`src/rtl/cpu_trace_pkg.sv`:
```
// Shared types and constants for the CPU trace recorder: FSM states,
// capture-mode encodings and the packed record width.
package cpu_trace_pkg;

  typedef enum logic [1:0] {
    IDLE  = 2'd0,
    ARMED = 2'd1,
    POST  = 2'd2,
    DONE  = 2'd3
  } trace_state_e;

  localparam logic [1:0] MODE_ALL       = 2'b00;
  localparam logic [1:0] MODE_PCCHG     = 2'b01;
  localparam logic [1:0] MODE_DSP       = 2'b10;
  localparam logic [1:0] MODE_PC_OR_DSP = 2'b11;

  // Record layout, MSB first: {pc, alu_result, op_dsp, start_dsp, timestamp}
  function automatic int rec_width(input int xlen, input int ts_w);
    return 2 * xlen + 3 + ts_w;
  endfunction

endpackage

```
`src/rtl/cpu_trace_buffer_if.sv`:
```
// Readout stream of the trace buffer: one record per accepted transfer.
interface cpu_trace_buffer_if #(
  parameter int XLEN = 32,
  parameter int TS_W = 16
);
  // A record transfers on a rising edge where rd_valid and rd_ready are both 1.
  // While rd_valid=1 and rd_ready=0 the producer holds every rd_* field stable;
  // rd_valid never depends combinationally on rd_ready.
  logic            rd_valid;
  logic            rd_ready;
  logic [XLEN-1:0] rd_pc;
  logic [XLEN-1:0] rd_alu;
  logic [1:0]      rd_op;
  logic            rd_dsp;
  logic [TS_W-1:0] rd_ts;

  modport master (
    output rd_valid, rd_pc, rd_alu, rd_op, rd_dsp, rd_ts,
    input  rd_ready
  );

  modport slave (
    input  rd_valid, rd_pc, rd_alu, rd_op, rd_dsp, rd_ts,
    output rd_ready
  );
endinterface

```
`src/rtl/cpu_trace_buffer_ram.sv`:
```
// Record storage for the trace buffer: synchronous write, asynchronous read.
module trace_ring_ram #(
  parameter int W     = 83,
  parameter int DEPTH = 16,
  parameter int AW    = $clog2(DEPTH)
) (
  input  logic          clk,
  input  logic          we,
  input  logic [AW-1:0] waddr,
  input  logic [W-1:0]  wdata,
  input  logic [AW-1:0] raddr,
  output logic [W-1:0]  rdata
);
  logic [W-1:0] mem [DEPTH];

  always_ff @(posedge clk) begin
    if (we) mem[waddr] <= wdata;
  end

  assign rdata = mem[raddr];
endmodule

```
`src/rtl/cpu_trace_buffer.sv`:
```
// On-chip trace recorder for the CPU pipeline: qualified capture into a ring,
// PC-match trigger with post-trigger count, oldest-first drain over a stream.
module cpu_trace_buffer
  import cpu_trace_pkg::*;
#(
  parameter int XLEN      = 32,
  parameter int DEPTH     = 16,
  parameter int TS_W      = 16,
  parameter int POST_TRIG = 8
) (
  input  logic                   clk,
  input  logic                   reset_n,
  input  logic [XLEN-1:0]        pc,
  input  logic [XLEN-1:0]        alu_result,
  input  logic                   start_dsp,
  input  logic [1:0]             op_dsp,
  input  logic [1:0]             mode,
  input  logic                   arm,
  input  logic                   stop,
  input  logic                   trig_en,
  input  logic [XLEN-1:0]        trig_pc,
  cpu_trace_buffer_if.master     rd,
  output logic [1:0]             state,
  output logic [$clog2(DEPTH):0] count,
  output logic                   overflow
);
  localparam int AW = $clog2(DEPTH);
  localparam int CW = AW + 1;
  localparam int RW = rec_width(XLEN, TS_W);

  trace_state_e    cur_state, nxt_state;
  logic [AW-1:0]   wr_ptr, rd_ptr;
  logic [TS_W-1:0] ts;
  logic [CW-1:0]   post_cnt, nxt_post;
  logic [XLEN-1:0] prev_pc;
  logic            prev_valid;
  logic            active, pc_chg, q, capture, pop, clear, trig_hit, full;
  logic [RW-1:0]   wdata, rdata;

  assign active   = (cur_state == ARMED) || (cur_state == POST);
  assign pc_chg   = !prev_valid || (pc != prev_pc);
  assign trig_hit = trig_en && (pc == trig_pc);
  assign full     = (count == CW'(DEPTH));

  always_comb begin
    q = 1'b0;
    case (mode)
      MODE_ALL:   q = 1'b1;
      MODE_PCCHG: q = pc_chg;
      MODE_DSP:   q = start_dsp;
      default:    q = pc_chg || start_dsp;
    endcase
  end

  // arm wins over everything, so a restart never also writes a record
  assign capture = active && q && !arm;
  assign pop     = (cur_state == DONE) && (count != '0) && rd.rd_ready && !arm;

  always_comb begin
    nxt_state = cur_state;
    nxt_post  = post_cnt;
    clear     = 1'b0;
    if (arm) begin
      nxt_state = ARMED;
      clear     = 1'b1;
    end else begin
      case (cur_state)
        ARMED: begin
          if (stop) begin
            nxt_state = DONE;
          end else if (trig_hit) begin
            if (POST_TRIG == 0) begin
              nxt_state = DONE;
            end else begin
              nxt_state = POST;
              nxt_post  = CW'(POST_TRIG);
            end
          end
        end
        POST: begin
          if (stop) begin
            nxt_state = DONE;
          end else if (capture) begin
            nxt_post = post_cnt - CW'(1);
            if (post_cnt == CW'(1)) nxt_state = DONE;
          end
        end
        DONE: begin
          if (count == '0) nxt_state = IDLE;
        end
        default: ;
      endcase
    end
  end

  always_ff @(posedge clk or negedge reset_n) begin
    if (!reset_n) begin
      cur_state  <= IDLE;
      wr_ptr     <= '0;
      rd_ptr     <= '0;
      count      <= '0;
      ts         <= '0;
      post_cnt   <= '0;
      overflow   <= 1'b0;
      prev_pc    <= '0;
      prev_valid <= 1'b0;
    end else begin
      cur_state <= nxt_state;
      if (clear) begin
        wr_ptr     <= '0;
        rd_ptr     <= '0;
        count      <= '0;
        ts         <= '0;
        post_cnt   <= '0;
        overflow   <= 1'b0;
        prev_valid <= 1'b0;
      end else begin
        post_cnt <= nxt_post;
        if (active) begin
          ts         <= ts + TS_W'(1);
          prev_pc    <= pc;
          prev_valid <= 1'b1;
        end
        // A full ring keeps the newest DEPTH records by dropping the oldest
        if (capture) begin
          wr_ptr <= wr_ptr + AW'(1);
          if (full) begin
            rd_ptr   <= rd_ptr + AW'(1);
            overflow <= 1'b1;
          end else begin
            count <= count + CW'(1);
          end
        end
        if (pop) begin
          rd_ptr <= rd_ptr + AW'(1);
          count  <= count - CW'(1);
        end
      end
    end
  end

  assign wdata = {pc, alu_result, op_dsp, start_dsp, ts};

  trace_ring_ram #(
    .W     (RW),
    .DEPTH (DEPTH)
  ) u_ram (
    .clk   (clk),
    .we    (capture),
    .waddr (wr_ptr),
    .wdata (wdata),
    .raddr (rd_ptr),
    .rdata (rdata)
  );

  assign rd.rd_valid = (cur_state == DONE) && (count != '0);
  assign rd.rd_pc    = rdata[RW-1 -: XLEN];
  assign rd.rd_alu   = rdata[RW-1-XLEN -: XLEN];
  assign rd.rd_op    = rdata[TS_W+2 -: 2];
  assign rd.rd_dsp   = rdata[TS_W];
  assign rd.rd_ts    = rdata[TS_W-1:0];
  assign state       = cur_state;
endmodule

```
`src/flat_wrapper.sv`:
```
// flat-port wrapper written by rule: the top's interface ports become plain ports
module cpu_trace_buffer_flat import cpu_trace_pkg::*;
#(
  parameter int XLEN      = 32,
  parameter int DEPTH     = 16,
  parameter int TS_W      = 16,
  parameter int POST_TRIG = 8
)
  (clk, reset_n, pc, alu_result, start_dsp, op_dsp, mode, arm, stop, trig_en, trig_pc, state, count, overflow, rd_rd_valid, rd_rd_pc, rd_rd_alu, rd_rd_op, rd_rd_dsp, rd_rd_ts, rd_rd_ready);
  cpu_trace_buffer_if #(.XLEN(XLEN), .TS_W(TS_W)) rd_i ();
  input  logic clk;
  input  logic reset_n;
  input  logic [XLEN-1:0] pc;
  input  logic [XLEN-1:0] alu_result;
  input  logic start_dsp;
  input  logic [1:0] op_dsp;
  input  logic [1:0] mode;
  input  logic arm;
  input  logic stop;
  input  logic trig_en;
  input  logic [XLEN-1:0] trig_pc;
  output logic [1:0] state;
  output logic [$clog2(DEPTH):0] count;
  output logic overflow;
  output wire logic [$bits(rd_i.rd_valid)-1:0] rd_rd_valid;
  output wire logic [$bits(rd_i.rd_pc)-1:0] rd_rd_pc;
  output wire logic [$bits(rd_i.rd_alu)-1:0] rd_rd_alu;
  output wire logic [$bits(rd_i.rd_op)-1:0] rd_rd_op;
  output wire logic [$bits(rd_i.rd_dsp)-1:0] rd_rd_dsp;
  output wire logic [$bits(rd_i.rd_ts)-1:0] rd_rd_ts;
  input wire logic [$bits(rd_i.rd_ready)-1:0] rd_rd_ready;
  assign rd_rd_valid = rd_i.rd_valid;
  assign rd_rd_pc = rd_i.rd_pc;
  assign rd_rd_alu = rd_i.rd_alu;
  assign rd_rd_op = rd_i.rd_op;
  assign rd_rd_dsp = rd_i.rd_dsp;
  assign rd_rd_ts = rd_i.rd_ts;
  assign rd_i.rd_ready = rd_rd_ready;
  cpu_trace_buffer #(.XLEN(XLEN), .DEPTH(DEPTH), .TS_W(TS_W), .POST_TRIG(POST_TRIG)) u_core (.clk(clk), .reset_n(reset_n), .pc(pc), .alu_result(alu_result), .start_dsp(start_dsp), .op_dsp(op_dsp), .mode(mode), .arm(arm), .stop(stop), .trig_en(trig_en), .trig_pc(trig_pc), .rd(rd_i), .state(state), .count(count), .overflow(overflow));
endmodule
```
`config.mk`:
```
export PLATFORM = asap7
export DESIGN_NAME = cpu_trace_buffer_flat
export DESIGN_NICKNAME = d
export VERILOG_FILES = /design/src/rtl/cpu_trace_pkg.sv /design/src/rtl/cpu_trace_buffer_if.sv /design/src/rtl/cpu_trace_buffer_ram.sv /design/src/rtl/cpu_trace_buffer.sv /design/src/flat_wrapper.sv
export SDC_FILE = /design/constraint.sdc
export NUM_CORES = 1
export LEC_CHECK = 0
export ABC_AREA = 1
export BUFFER_PORTS_ARGS = -buffer_cell BUFx4_ASAP7_75t_R
export CAP_MARGIN = 20
export CORE_ASPECT_RATIO = 1.1
export CORE_MARGIN = 1
export CORE_UTILIZATION = 40
export CORNER = TC
export DETAILED_ROUTE_END_ITERATION = 6
export PLACE_DENSITY = 0.64
export SLEW_MARGIN = 5
export SYNTH_ARGS = -nofsm -noshare
export SYNTH_HDL_FRONTEND = slang
export SYNTH_SLANG_ARGS = --single-unit
```
`constraint.sdc`:
```
# times in ps, capacitances in fF
create_clock -name clk -period 450 [get_ports clk]
set_clock_uncertainty 10 [all_clocks]
set_input_delay 22.5 -clock clk [delete_from_list [all_inputs] [get_ports clk]]
set_output_delay 22.5 -clock clk [all_outputs]
set_load 2 [all_outputs]
```
# Word level (Yosys, flattened, before mapping)
# Memories as Yosys holds them, arrays and structs flattened.
# Cells that the tools add are included.
# totals
regBits	70
ram_bits	1328
in_bits	107
elab_cells	99
mem_count	1
# op_classes
addsub	6
eq_ne	19
n_mux	36
bitwise	1
reduce_logical	27
# memory_table
memory	depth	width	read_ports	rd_ports_with_merged_regs	write_ports	line	source
u_core.u_ram.mem	16	83	1	0	1	cpu_trace_buffer_ram.sv:14	logic [W-1:0] mem [DEPTH];
# op_table
operator	n
$mux 5	10
$eq 32x32->1	1
$mux 16	2
$ne 32x32->1	1
$mux 4	6
$add 16x1->16 const B	1
$mux 2	7
$pmux 5 s2	1
$sub 5x1->5 const B	2
$ne 3x1->1 const B	3
$reduce_bool 3->1	3
$add 4x1->4 const B	2
$mux 1	8
$ne 4x3->1 const B	2
$reduce_and 2->1	4
$eq 2x2->1 const B	3
$logic_and 1x1->1	6
$ne 3x2->1 const B	2
$pmux 2 s3	1
$reduce_and 6->1	1
$reduce_bool 2->1	3
$add 5x1->5 const B	1
$eq 5x1->1 const B	1
$eq 5x5->1 const B	1
other kinds (13)	17

# Depth between registers and ports, before layout
# Gate-level depths: netlist (run 1).
# logic_depth
word_depth	11
mapped_depth	16
mapped_depth_nobuf	13

# Modules after synthesis
# A second synthesis (run 1) with hierarchy kept.
# unflattened
hier_cells	7628
hier_area_um2	1012.187
# by_module_without_submodules
module	instances	cells_per_inst	area_each_um2	seq_area_each_um2
trace_ring_ram	1	7107	942.407	387.245
cpu_trace_buffer	1	521	69.780	26.536

# Least setup slack after synthesis (run 1)
# No wires, ideal clock.
# synth_path
path_kind	register -> register
from	reg u_core.cur_state[1], in the netlist u_core.state[1]
to	reg u_core.count[3]
setup_ps	26.2
arrival_ps	372.8
required_ps	413.8
setup_slack_ps	41.0
stages_incl_launch_ff	14
n_path_buf	0
cell_sequence	DFFASRHQNx1 INVx2 NAND2x1 AOI21x1 NAND2x1 NOR2x1 FAx1 INVx1 FAx1 INVx1 OR2x2 AND3x1 NOR2x1 AOI21x1
# synth_between
elab_chain_len	6
word_cells_on_any_way	14
classes_between	eq/ne: 4; mux: 2; reduce/logical: 8
# synth_lines
element	line	source
start: declaration	cpu_trace_buffer.sv:31	trace_state_e cur_state, nxt_state;
start signal: assignment	cpu_trace_buffer.sv:108	cur_state <= nxt_state;
$eq 2x2->1 (*)	n/a	
$logic_and 1x1->1 (*)	n/a	
via rd_rd_valid	flat_wrapper.sv:25	output wire logic [$bits(rd_i.rd_valid)-1:0] rd_rd_valid;
$logic_and 1x1->1 (*) (2 in series)	cpu_trace_buffer.sv:57	assign pop = (cur_state == DONE) && (count != '0) && rd.rd_ready && !arm;
$ne 3x1->1 (no line), or another cell as far along	n/a	
$reduce_and 2->1 (no line) / $mux 5 (equally long branches)	n/a	
end signal: assignment	cpu_trace_buffer.sv:131	count <= count + CW'(1);
end signal: assignment	cpu_trace_buffer.sv:136	count <= count - CW'(1);
end: declaration	cpu_trace_buffer.sv:24	output logic [$clog2(DEPTH):0] count,
# The timed path passes the listed nets; every way through them passes the cells marked *.
# A chain may end at the register's enable or synchronous reset.

# Final worst setup path (run 1)
# layout_path
from	reg u_core.rd_ptr[1]
to	out rd_rd_pc[13]
# layout_between
elab_chain_len	1
# layout_lines
element	line	source
start: declaration	cpu_trace_buffer.sv:32	logic [AW-1:0] wr_ptr, rd_ptr;
start signal: assignment	cpu_trace_buffer.sv:128	rd_ptr <= rd_ptr + AW'(1);
start signal: assignment	cpu_trace_buffer.sv:135	rd_ptr <= rd_ptr + AW'(1);
$mem_v2 16x83	n/a	
end: declaration	flat_wrapper.sv:26	output wire logic [$bits(rd_i.rd_pc)-1:0] rd_rd_pc;
# No other way between the ends.

==> flow_summary.toml, run 1 <==
[worst_setup_path]
cp.arrival_ps = 457
r2r-end = "u_core.u_ram.mem[0][18]"
worstReg2RegStart = "u_core.prev_pc[5]"
startpoint_type = "flop"
crit_required_ps = 418
end_kind = "primary output"
ff2ff_path_depth = 14
path_max_fanout = 39
path_class = "reg2out"
r2r_slack_ps = -12

[cts]
clock_latency_ps = 104
cts_tree = "done"
clock-sinks = 1398
root_buffer = "BUFx16f"
cts_inserted_buffers = 78
htree_levels = 3
clk_pin_slew_worst_paths_ps = 19
cts_buffer_depth = 3

[synth]
synth.distinct_cells = 40
synthSimpleGateAreaFrac = 0.167
synth_xor_area_frac = 0.0105
syn_area_per_cell_um2 = 0.130
synthCells = 7406
synth_seq_cells = 1398
yosysSeqAreaShare = 0.431
netlist_area_um2 = 959
synth_flop_cell = "DFFHQNx1"
synthAdderAreaFrac = 0.000425
yosysTopAreaCellShare = 0.404
synth_area_leaders = "DFFHQNx1 40%, NAND2x1 13%, OA21x2 12%, AO21x1 7.3%, OAI21x1 6.6%"
synth_comb_area_leader = "compound AO/OA/AOI/OAI gates"
yosysTopAreaCell = "DFFHQNx1"
synth_compound_gate_area_share = 0.303
synth-async-reset-ratio = 0.0501
synth_warnings = 1

[worst_hold_path]
holdPathStages = 5
min_path_type = "in2reg"
holdPathEnd = "u_core.u_ram.mem[1][68]"
hp-start = "pc[17]"

[power]
irDropWorstVdd_uv = 4930
p_leak_uw = 1.11
total_power_uw = 12600
powerDensity_nw_per_um2 = 11600

[sta]
final.setup.worst_slack_ps = -40.0
setup_violations = 109
slew_viol_final = 0
setup_tns_ps = -1849
slew_headroom = 0.152
fin_crit_sh = 1.09
finalHoldViolations = 0
fmax_mhz = 2040
final.min_clock_period_ps = 490
grt_setup_unrepaired = "true"
worstMarginPinSlew_ps = 271

[route]
wl_m3_mm = 13.1
drtAntennaViolNets = 0
wl_mm = 26.5
highest_layer = "M6"
m2_length_mm = 10.0
drc = 0
drtIter0Drc = 1265
wl_per_cell_um = 3.14
drt-pass1-iter-count = 4
via_per_inst = 8.27
vias = 69600
dr_wl_m4_mm = 2.95

[floorplan]
pin_count = 199
coreArea_um2 = 2380
start_util = 0.403
die_w_um = 48.7
dieArea_um2 = 2600
rows = 189
die_h_um = 53.4

[global_route]
grt_pass1_wl_mm = 36.3
grt_max_degree = 86
grt_pass1_vias = 59900
grt_use_total = 0.112
grt_overflow = 0

[placed_design]
placed_area_um2 = 981
port_buffers = 198
gp_congestion = 0.562
dp_hpwl_mm = 14.6
dp_cells = 7809
dp_slack_ps = -6.92

[cells_and_area]
finalNetCount = 7994
stdcell_area_um2 = 1090
fin_cells = 8419
area_delta_synth_final_pct = 13.2
drive_gt1_frac = 0.330
antenna_cells = 0

[job]
cap_violations = 0

[outcome]
violations = "negative setup slack"
status = "complete, but fails checks"
-- kinds of logic (layout without fill, tap and decap cells) --
kind of cell | Yosys count | after routing
other cells | 1 | 70
simple gates | 1803 | 1803
fa+ha+maj | 2 | 2
xor+xnor | 62 | 62
flops | 1398 | 1398
compound gates | 2814 | 2814
buf+inv | 1326 | 1797
-- worst max-delay path, cell delays in order (launching register included) --
cell and delay (ps):
DFFASRHQNx1 61, BUFx6f 26, BUFx3 43, OR3x1 52, OA211x2 39, AO21x1 22, AO21x1 25, OAI21x1 13
BUFx4f 30
-- cells in the final DEF (no fill, tap or decap), types with 6 or more instances in the layout --
cell         synthesis  routed
BUFx2              467     306
XNOR2x2             29      29
INVx3                7      17
OA21x2            1135    1135
DFFASRHQNx1         70      70
OAI22x1              7       7
AOI221x1             9       9
BUFx6f              43     150
DFFHQNx1          1328    1328
BUFx16f              0      32
AO221x1             43      43
BUFx24               0      80
BUFx10               0      25
OA211x2            217     217
AO32x1              33      33
BUFx12f              0      64
AND4x1               7       7
XNOR2x1              8       8
BUFx4                0     135
NAND2x1           1462    1439
BUFx8                0      24
OAI21x1            544     544
AOI22x1              9       9
INVx4                2       6
INVx1              648     642
OR3x1              170     168
NAND3x1             15      12
AOI21x1             15      15
BUFx4f              42      98
BUFx3              113     197
NAND2x2              3      26
TIEHIx1              1      70
AND3x1               7       7
AND2x2              16      16
AO21x1             801     801
XOR2x2              25      25
NOR2x1             108     106
-- flip-flops by register name (all words and copies together), names as in the netlist --
signal             flops
u_core.count           5
u_core.overflow        1
u_core.post_cnt        5
u_core.prev_pc        32
u_core.prev_valid      1
u_core.rd_ptr          4
u_core.state           2
u_core.ts             16
u_core.u_ram.mem    1328
u_core.wr_ptr          4
-- worst max-delay path by stage --
stage / start / to / slack, ps / depth (start not counted)
6_report: u_core.rd_ptr[1] / rd_rd_pc[13] / -40 / 8
5_1_grt: u_core.rd_ptr[0] / rd_rd_pc[15] / -55 / 10
4_1_cts: u_core.rd_ptr[0] / rd_rd_dsp / -47 / 11
3_5_place_dp: pc[30] / u_core.u_ram.mem[4][19] / -7 / 15
3_3_place_gp: pc[30] / u_core.u_ram.mem[4][19] / -4 / 15
2_1_floorplan: u_core.state[1] / u_core.count[3] / 41 / 13
-- where the power goes --
group	switching [uW]	internal [uW]
Clock	1390	2050
Sequential	315	4440
Combinational	2070	2320
-- layer usage --
metal | vias to the layer above | track usage
M1 | 25300 | -
M2 | 39600 | 0.272
M3 | 4425 | 0.235
M4 | 325 | 0.0205
M5 | 2 | 0.0141
M6 | 0 | 0
M7 | - | 0
-- layout make-up --
| class | count | area, um2 |
|---|---|---|
| clock buffers | 120 | 40.8 |
| clock inverters | 21 | 3.72 |
| fillers | 11300 | 1300 |
| inverters | 661 | 29.6 |
| multi-input cells | 4681 | 463 |
| flip-flops and latches | 1398 | 414 |
| well taps | 473 | 13.8 |
| tie cells | 70 | 3.06 |
| repair buffers | 994 | 118 |
| repair inverters | 1 | 0.0875 |
-- through the flow --
step | util | hold slack [ps]
6_report | 0.456 | 18.8
5_1_grt | 0.456 | 9.78
4_1_cts | 0.448 | 0.622
3_5_place_dp | 0.412 | 40.0
3_3_place_gp | 0.412 | 40.9
2_1_floorplan | - | -8.66
-- synth_stat cells, drive strengths merged (16+ instances only) --
library cell     n
AO32            33
OA21          1135
NOR2           111
NAND3           17
BUF            665
AND2            16
DFFASRHQN       70
XNOR2           37
OA211          217
INV            661
NAND2         1465
DFFHQN        1328
AO221           43
AO21           801
OAI21          544
XOR2            25
OR3            170
-- timing repair --
action | CTS | global route
hold buffers | 292 | 0
pin swaps | 94 | 114
cloned | 35 | 56
setup buffers | 41 | 51
endpoints found under the hold margin | 1178 | 0
setup endpoints to repair | 131 | 729
No activity file was read; power rests on OpenSTA's default activity.
==> run 2, diff against run 1 <==
--- a/config.mk
+++ b/config.mk
@@ -13,7 +13,9 @@
 export CORE_UTILIZATION = 40
 export CORNER = TC
 export DETAILED_ROUTE_END_ITERATION = 6
+export GPL_ROUTABILITY_DRIVEN = 0
 export PLACE_DENSITY = 0.64
+export RECOVER_POWER = 50
 export SLEW_MARGIN = 5
 export SYNTH_ARGS = -nofsm -noshare
 export SYNTH_HDL_FRONTEND = slang
==> run 2 against run 1 <==
Effect of this change: the run ends with max-slew violations, negative setup slack unresolved; first-iteration DRC count decreased by 1.2%; setup slack improved by 0.68 ps; power about the same; non-clock buffer count unchanged; critical endpoint is now rd_rd_pc[10]; largest cell class unchanged; highest routed layer unchanged.
==> flow_summary.toml, run 2 (same netlist as run 1, synthesis figures left out) <==
[worst_setup_path]
crit_top_cell = "AO21x1"
cp-startpoint = "u_core.rd_ptr[1]"
r2r_slack_ps = -33
ff2ff_path_depth = 16
cp.arrival_ps = 457
worst-path-stages = 8
critPathTopFamily = "buffers and inverters"
end_kind = "primary output"
cpPeakStageDelay_ps = 61
worstReg2RegStart = "u_core.prev_pc[5]"
crit_required_ps = 418
r2r-end = "u_core.u_ram.mem[11][46]"
path_class = "reg2out"
path_cells = "BUFx6f -> BUFx3 -> OR3x1 -> OA211x2 -> AO21x1 -> AO21x1 -> NAND2x1 -> BUFx4f"
crit_end = "rd_rd_pc[10]"
startpoint_type = "flop"
path_max_fanout = 39
cp_slowest_cell = "DFFASRHQNx1"
critPathBufInv = 3

[cts]
htree_levels = 3
clk_pin_slew_worst_paths_ps = 19
cts_buffer_depth = 3
clock-sinks = 1398
root_buffer = "BUFx16f"
cts_tree = "done"
cts_inserted_buffers = 78
clock_latency_ps = 104

[power]
total_power_uw = 12600
p_comb_frac = 0.349
p_sw_frac = 0.300
power.share.sequential = 0.378
p_leak_uw = 1.11
powerDensity_nw_per_um2 = 11600
irDropWorstVdd_uv = 4920
power.internal_uw = 8800
pwr-share-clk = 0.274
switchingPower_uw = 3770

[sta]
finalHoldViolations = 0
fmax_mhz = 2040
slew_headroom = -0.215
final.min_clock_period_ps = 489
worstMarginPinSlew_ps = 389
final.setup.worst_slack_ps = -39.3
setup_violations = 1095
grt_setup_unrepaired = "true"
slew_viol_final = 77
fin_crit_sh = 1.09
whs_ps = 18.1

[global_route]
grt_pass1_wl_mm = 36.3
grt_pass1_vias = 59900
grt_max_degree = 86
grt_overflow = 0
grt_use_total = 0.112

[floorplan]
pin_count = 199
rows = 189
start_util = 0.403
coreArea_um2 = 2380
dieArea_um2 = 2600
die_w_um = 48.7
die_h_um = 53.4

[cells_and_area]
final_common_cell = "NAND2x1"
largest_reg_flops = 1328
stdcell_area_um2 = 1080
mostFrequentLayoutCells = "1439 x NAND2x1, 1328 x DFFHQNx1, 1135 x OA21x2, 801 x AO21x1, 644 x INVx1"
area_delta_synth_final_pct = 13.0
drive_gt1_frac = 0.329
finalNetCount = 7994
postLayoutCoreUtil = 0.455
antenna_cells = 0
regMostFlops = "u_core.u_ram.mem"
reg_top3 = "u_core.u_ram.mem x1328, u_core.prev_pc x32, u_core.ts x16"

[route]
drc = 0
drtAntennaViolNets = 0
vias = 69500
via_per_inst = 8.26
drt-pass1-iter-count = 4
wl_mm = 26.5
drtIter0Drc = 1250
wl_per_cell_um = 3.14

[outcome]
violations = "max-slew violations, negative setup slack"
status = "complete, but fails checks"

[placed_design]
port_buffers = 198
dp_hpwl_mm = 14.6
placed_area_um2 = 981

[worst_hold_path]
min_path_type = "in2reg"

[job]
cap_violations = 0
[run 2: how the worst min path moves through the flow]
stage,start,cells after the start,to
floorplan,reset_n,0,u_core.count[0]
finish,pc[17],5,u_core.u_ram.mem[1][68]
global route,pc[17],5,u_core.u_ram.mem[9][68]
CTS,pc[17],5,u_core.u_ram.mem[11][68]
detailed placement,reset_n,1,u_core.count[2]
global placement,reset_n,1,u_core.count[2]
[run 2: through the flow]
| step | setup slack (ps) | cells | setup TNS [ps] |
|---|---|---|---|
| after floorplan | 41.0 | 7475 | 0 |
| after global routing | -54.7 | 8419 | -33811 |
| after global placement | -3.97 | 7809 | -28.8 |
| after CTS | -47.3 | 8318 | -3318 |
| final | -39.3 | 8419 | -14490 |
| after detailed placement | -6.92 | 7809 | -81.4 |
[run 2: repair_timing]
item,in CTS,in global routing
endpoints found under the hold margin,1178,0
setup buffers,41,51
endpoints found under the setup margin,131,729
pin swaps,94,114
cloned,35,56
hold buffers,292,0
[run 2: power groups by stage]
stage	Sequential [uW]	Clock [uW]	Combinational [uW]
global route	4770	3550	4560
detailed placement	4870	0	3910
finish	4750	3440	4380
global placement	4870	0	3900
floorplan	4830	0	3150
CTS	4750	3440	4230
[run 2: cell type report]
cell class,instances,area (um2)
multi-input combinational,4681,463
clock inverter,21,3.72
fill,11300,1300
tie,70,3.06
timing repair buffer,994,116
tap,473,13.8
sequential,1398,414
inverter,661,29.6
clock buffer,120,40.8
timing repair inverter,1,0.0875
[run 2: per-layer routing]
| metal | part of all wire | track usage | routed length [um] |
|---|---|---|---|
| M3 | 0.49 | 0.235 | 13100 |
| M6 | 0.000038 | 0 | 1 |
| M2 | 0.38 | 0.272 | 10100 |
| M5 | 0.015 | 0.0141 | 400 |
| M4 | 0.11 | 0.0205 | 2940 |
| M7 | 0 | 0 | 0 |
[run 2: worst reg2reg max path: cells and delay by family, from the launching register on]
family	cells	stage delay (ps)
simple gates	8	165
buf+inv	4	135
xor+xnor	1	22
flops	1	61
compound gates	3	71
==> run 3, diff against run 2 <==
==> constraint.sdc (replaced) <==
# times in ps, capacitances in fF
create_clock -name clk -period 520 [get_ports clk]
set_clock_uncertainty 10 [all_clocks]
set_input_delay 26 -clock clk [delete_from_list [all_inputs] [get_ports clk]]
set_output_delay 26 -clock clk [all_outputs]
set_load 2 [all_outputs]
==> run 3 against run 2 <==
Effect of this change: the flow finishes with violations (max-slew violations); global-route usage decreased by 0.73 points; count of clock-buffer cells in the layout is 6 higher; final cell count down 3.3%; critical path depth up 5; hold slack lost 3.3 ps; first-iteration DRC count is 5.7% higher; setup slack gained 45 ps; die area is the same; critical path type is now reg2reg; largest power group unchanged; non-clock buffer count down 280; combinational power decreased by 21%.
==> flow_summary.toml, run 3 (same netlist as run 1, synthesis figures left out) <==
[cts]
clock-sinks = 1398
clock_latency_ps = 103
cts_tree = "done"
root_buffer = "BUFx16f"
clk_pin_slew_worst_paths_ps = 20
htree_levels = 3
cts_buffer_depth = 3
cts_inserted_buffers = 77

[global_route]
grt_use_total = 0.104
grt_max_degree = 152
grt_overflow = 0
grt_pass1_wl_mm = 34.5
grt_pass1_vias = 59300

[route]
wl_per_cell_um = 2.89
drtIter0Drc = 1321
drtAntennaViolNets = 0
via_per_inst = 8.18
m2_length_mm = 9.43
vias = 66500
drc = 0
dr_wl_m4_mm = 2.13
wl_mm = 23.5
drt-pass1-iter-count = 4
wl_m3_mm = 11.7

[floorplan]
start_util = 0.403
die_h_um = 53.4
rows = 189
coreArea_um2 = 2380
pin_count = 199
dieArea_um2 = 2600
die_w_um = 48.7

[cells_and_area]
reg_top3 = "u_core.u_ram.mem x1328, u_core.prev_pc x32, u_core.ts x16"
postLayoutCoreUtil = 0.434
regMostFlops = "u_core.u_ram.mem"
area_delta_synth_final_pct = 7.69
drive_gt1_frac = 0.301
finalNetCount = 7713
antenna_cells = 0
mostFrequentLayoutCells = "1461 x NAND2x1, 1328 x DFFHQNx1, 1135 x OA21x2, 801 x AO21x1, 644 x INVx1"
final_common_cell = "NAND2x1"
fillers = 11400
largest_reg_flops = 1328

[sta]
setup_violations = 0
slew_viol_final = 71
final.min_clock_period_ps = 514
setup_tns_ps = 0
worstMarginPinSlew_ps = 401
fmax_mhz = 1950
fin_crit_sh = 0.989
finalHoldViolations = 0
grt_setup_unrepaired = "true"
slew_headroom = -0.254

[worst_setup_path]
cp.arrival_ps = 585
cp_slowest_cell = "DFFASRHQNx1"
path_class = "reg2reg"
path_max_fanout = 88
end_kind = "flop"
cpPeakStageDelay_ps = 72
startpoint_type = "flop"
path_cells = "XNOR2x2 -> NOR2x1 -> NAND2x1 -> NOR2x1 -> NAND2x1 -> NOR2x1 -> AOI21x1 -> OAI21x1 -> NOR2x2 -> NAND2x1 -> BUFx24 -> OA21x2 -> BUFx2"
crit_required_ps = 591

[job]
cap_violations = 0

[worst_hold_path]
min_path_type = "in2reg"

[placed_design]
port_buffers = 198
dp_hpwl_mm = 13.8

[power]
powerDensity_nw_per_um2 = 10200
p_leak_uw = 0.989
irDropWorstVdd_uv = 4110

[outcome]
status = "complete, but fails checks"
violations = "max-slew violations"
run 3: changes by cell type in the layout (fill, tap and decap cells not counted), sizes merged:
cell,delta
INV,-3
CKINVDC,-2
BUF,-274
run 3: area by class of cell:
| type | instances | area [um2] | share of cell area |
|---|---|---|---|
| Tap cell | 473 | 13.8 | 0.0133 |
| Clock inverter | 16 | 2.70 | 0.00261 |
| Timing Repair inverter | 1 | 0.0875 | 0.0000847 |
| Inverter | 661 | 29.6 | 0.0286 |
| Timing Repair Buffer | 714 | 68.4 | 0.0662 |
| Clock buffer | 126 | 40.7 | 0.0394 |
| Tie cell | 70 | 3.06 | 0.00296 |
| Sequential cell | 1398 | 414 | 0.400 |
| Multi-Input combinational cell | 4681 | 461 | 0.446 |
run 3: per-stage QoR:
stage	total power [uW]	std cells	instance area [um2]	hold slack [ps]	setup slack [ps]
final	10500	8140	1030	14.8	5.90
after floorplan	6910	7475	962	-5.16	111
after global routing	10800	8140	1030	7.87	-6.88
after detailed placement	7560	7679	967	41.6	41.4
after global placement	7540	7679	967	41.4	41.5
after CTS	10500	8124	1030	0.255	-3.39
run 3: power breakdown:
part	switching [uW]	leakage, uW	internal (uW)
sequential	271	0.302	3840
combinational	1660	0.621	1810
clock	1180	0.0671	1750
total	3100	0.989	7400
run 3: final timing paths:
check	start	end	slack, ps	cells after the start
max in group asynchronous	reset_n	u_core.count[0]	343	7
worst min register to register	u_core.count[3]	u_core.count[3]	53	1
worst max-delay path	u_core.prev_pc[3]	u_core.u_ram.mem[3][37]	6	13
worst max register to register	u_core.prev_pc[3]	u_core.u_ram.mem[3][37]	6	13
worst min-delay path	alu_result[13]	u_core.u_ram.mem[9][32]	15	5
min in group asynchronous	reset_n	u_core.ts[15]	27	6
run 3: timing repair:
item                                    in CTS  in global routing
gates cloned                                 0                  6
endpoints found under the setup margin      83                 51
hold endpoints to repair                  1171                  0
hold buffers                               299                  0
setup buffers                                4                 11
pin swaps                                    7                 40
run 3: metal layers:
layer,vias up,part of all wire,GRT usage
M1,24700,-,-
M2,38000,0.40,0.257
M3,3564,0.50,0.220
M4,246,0.091,0.0162
M5,4,0.011,0.0112
M6,0,0.00021,0
M7,-,0,0
run 3: critical path, delay by kind of cell, from the launching register on:
kind                      cells  cell delay [ps]
DFF                           1               72
buffers and inverters         2               56
AOI/OAI and AO/OA             3              107
and+or+nand+nor               7              128
xor gates and xnor gates      1               44
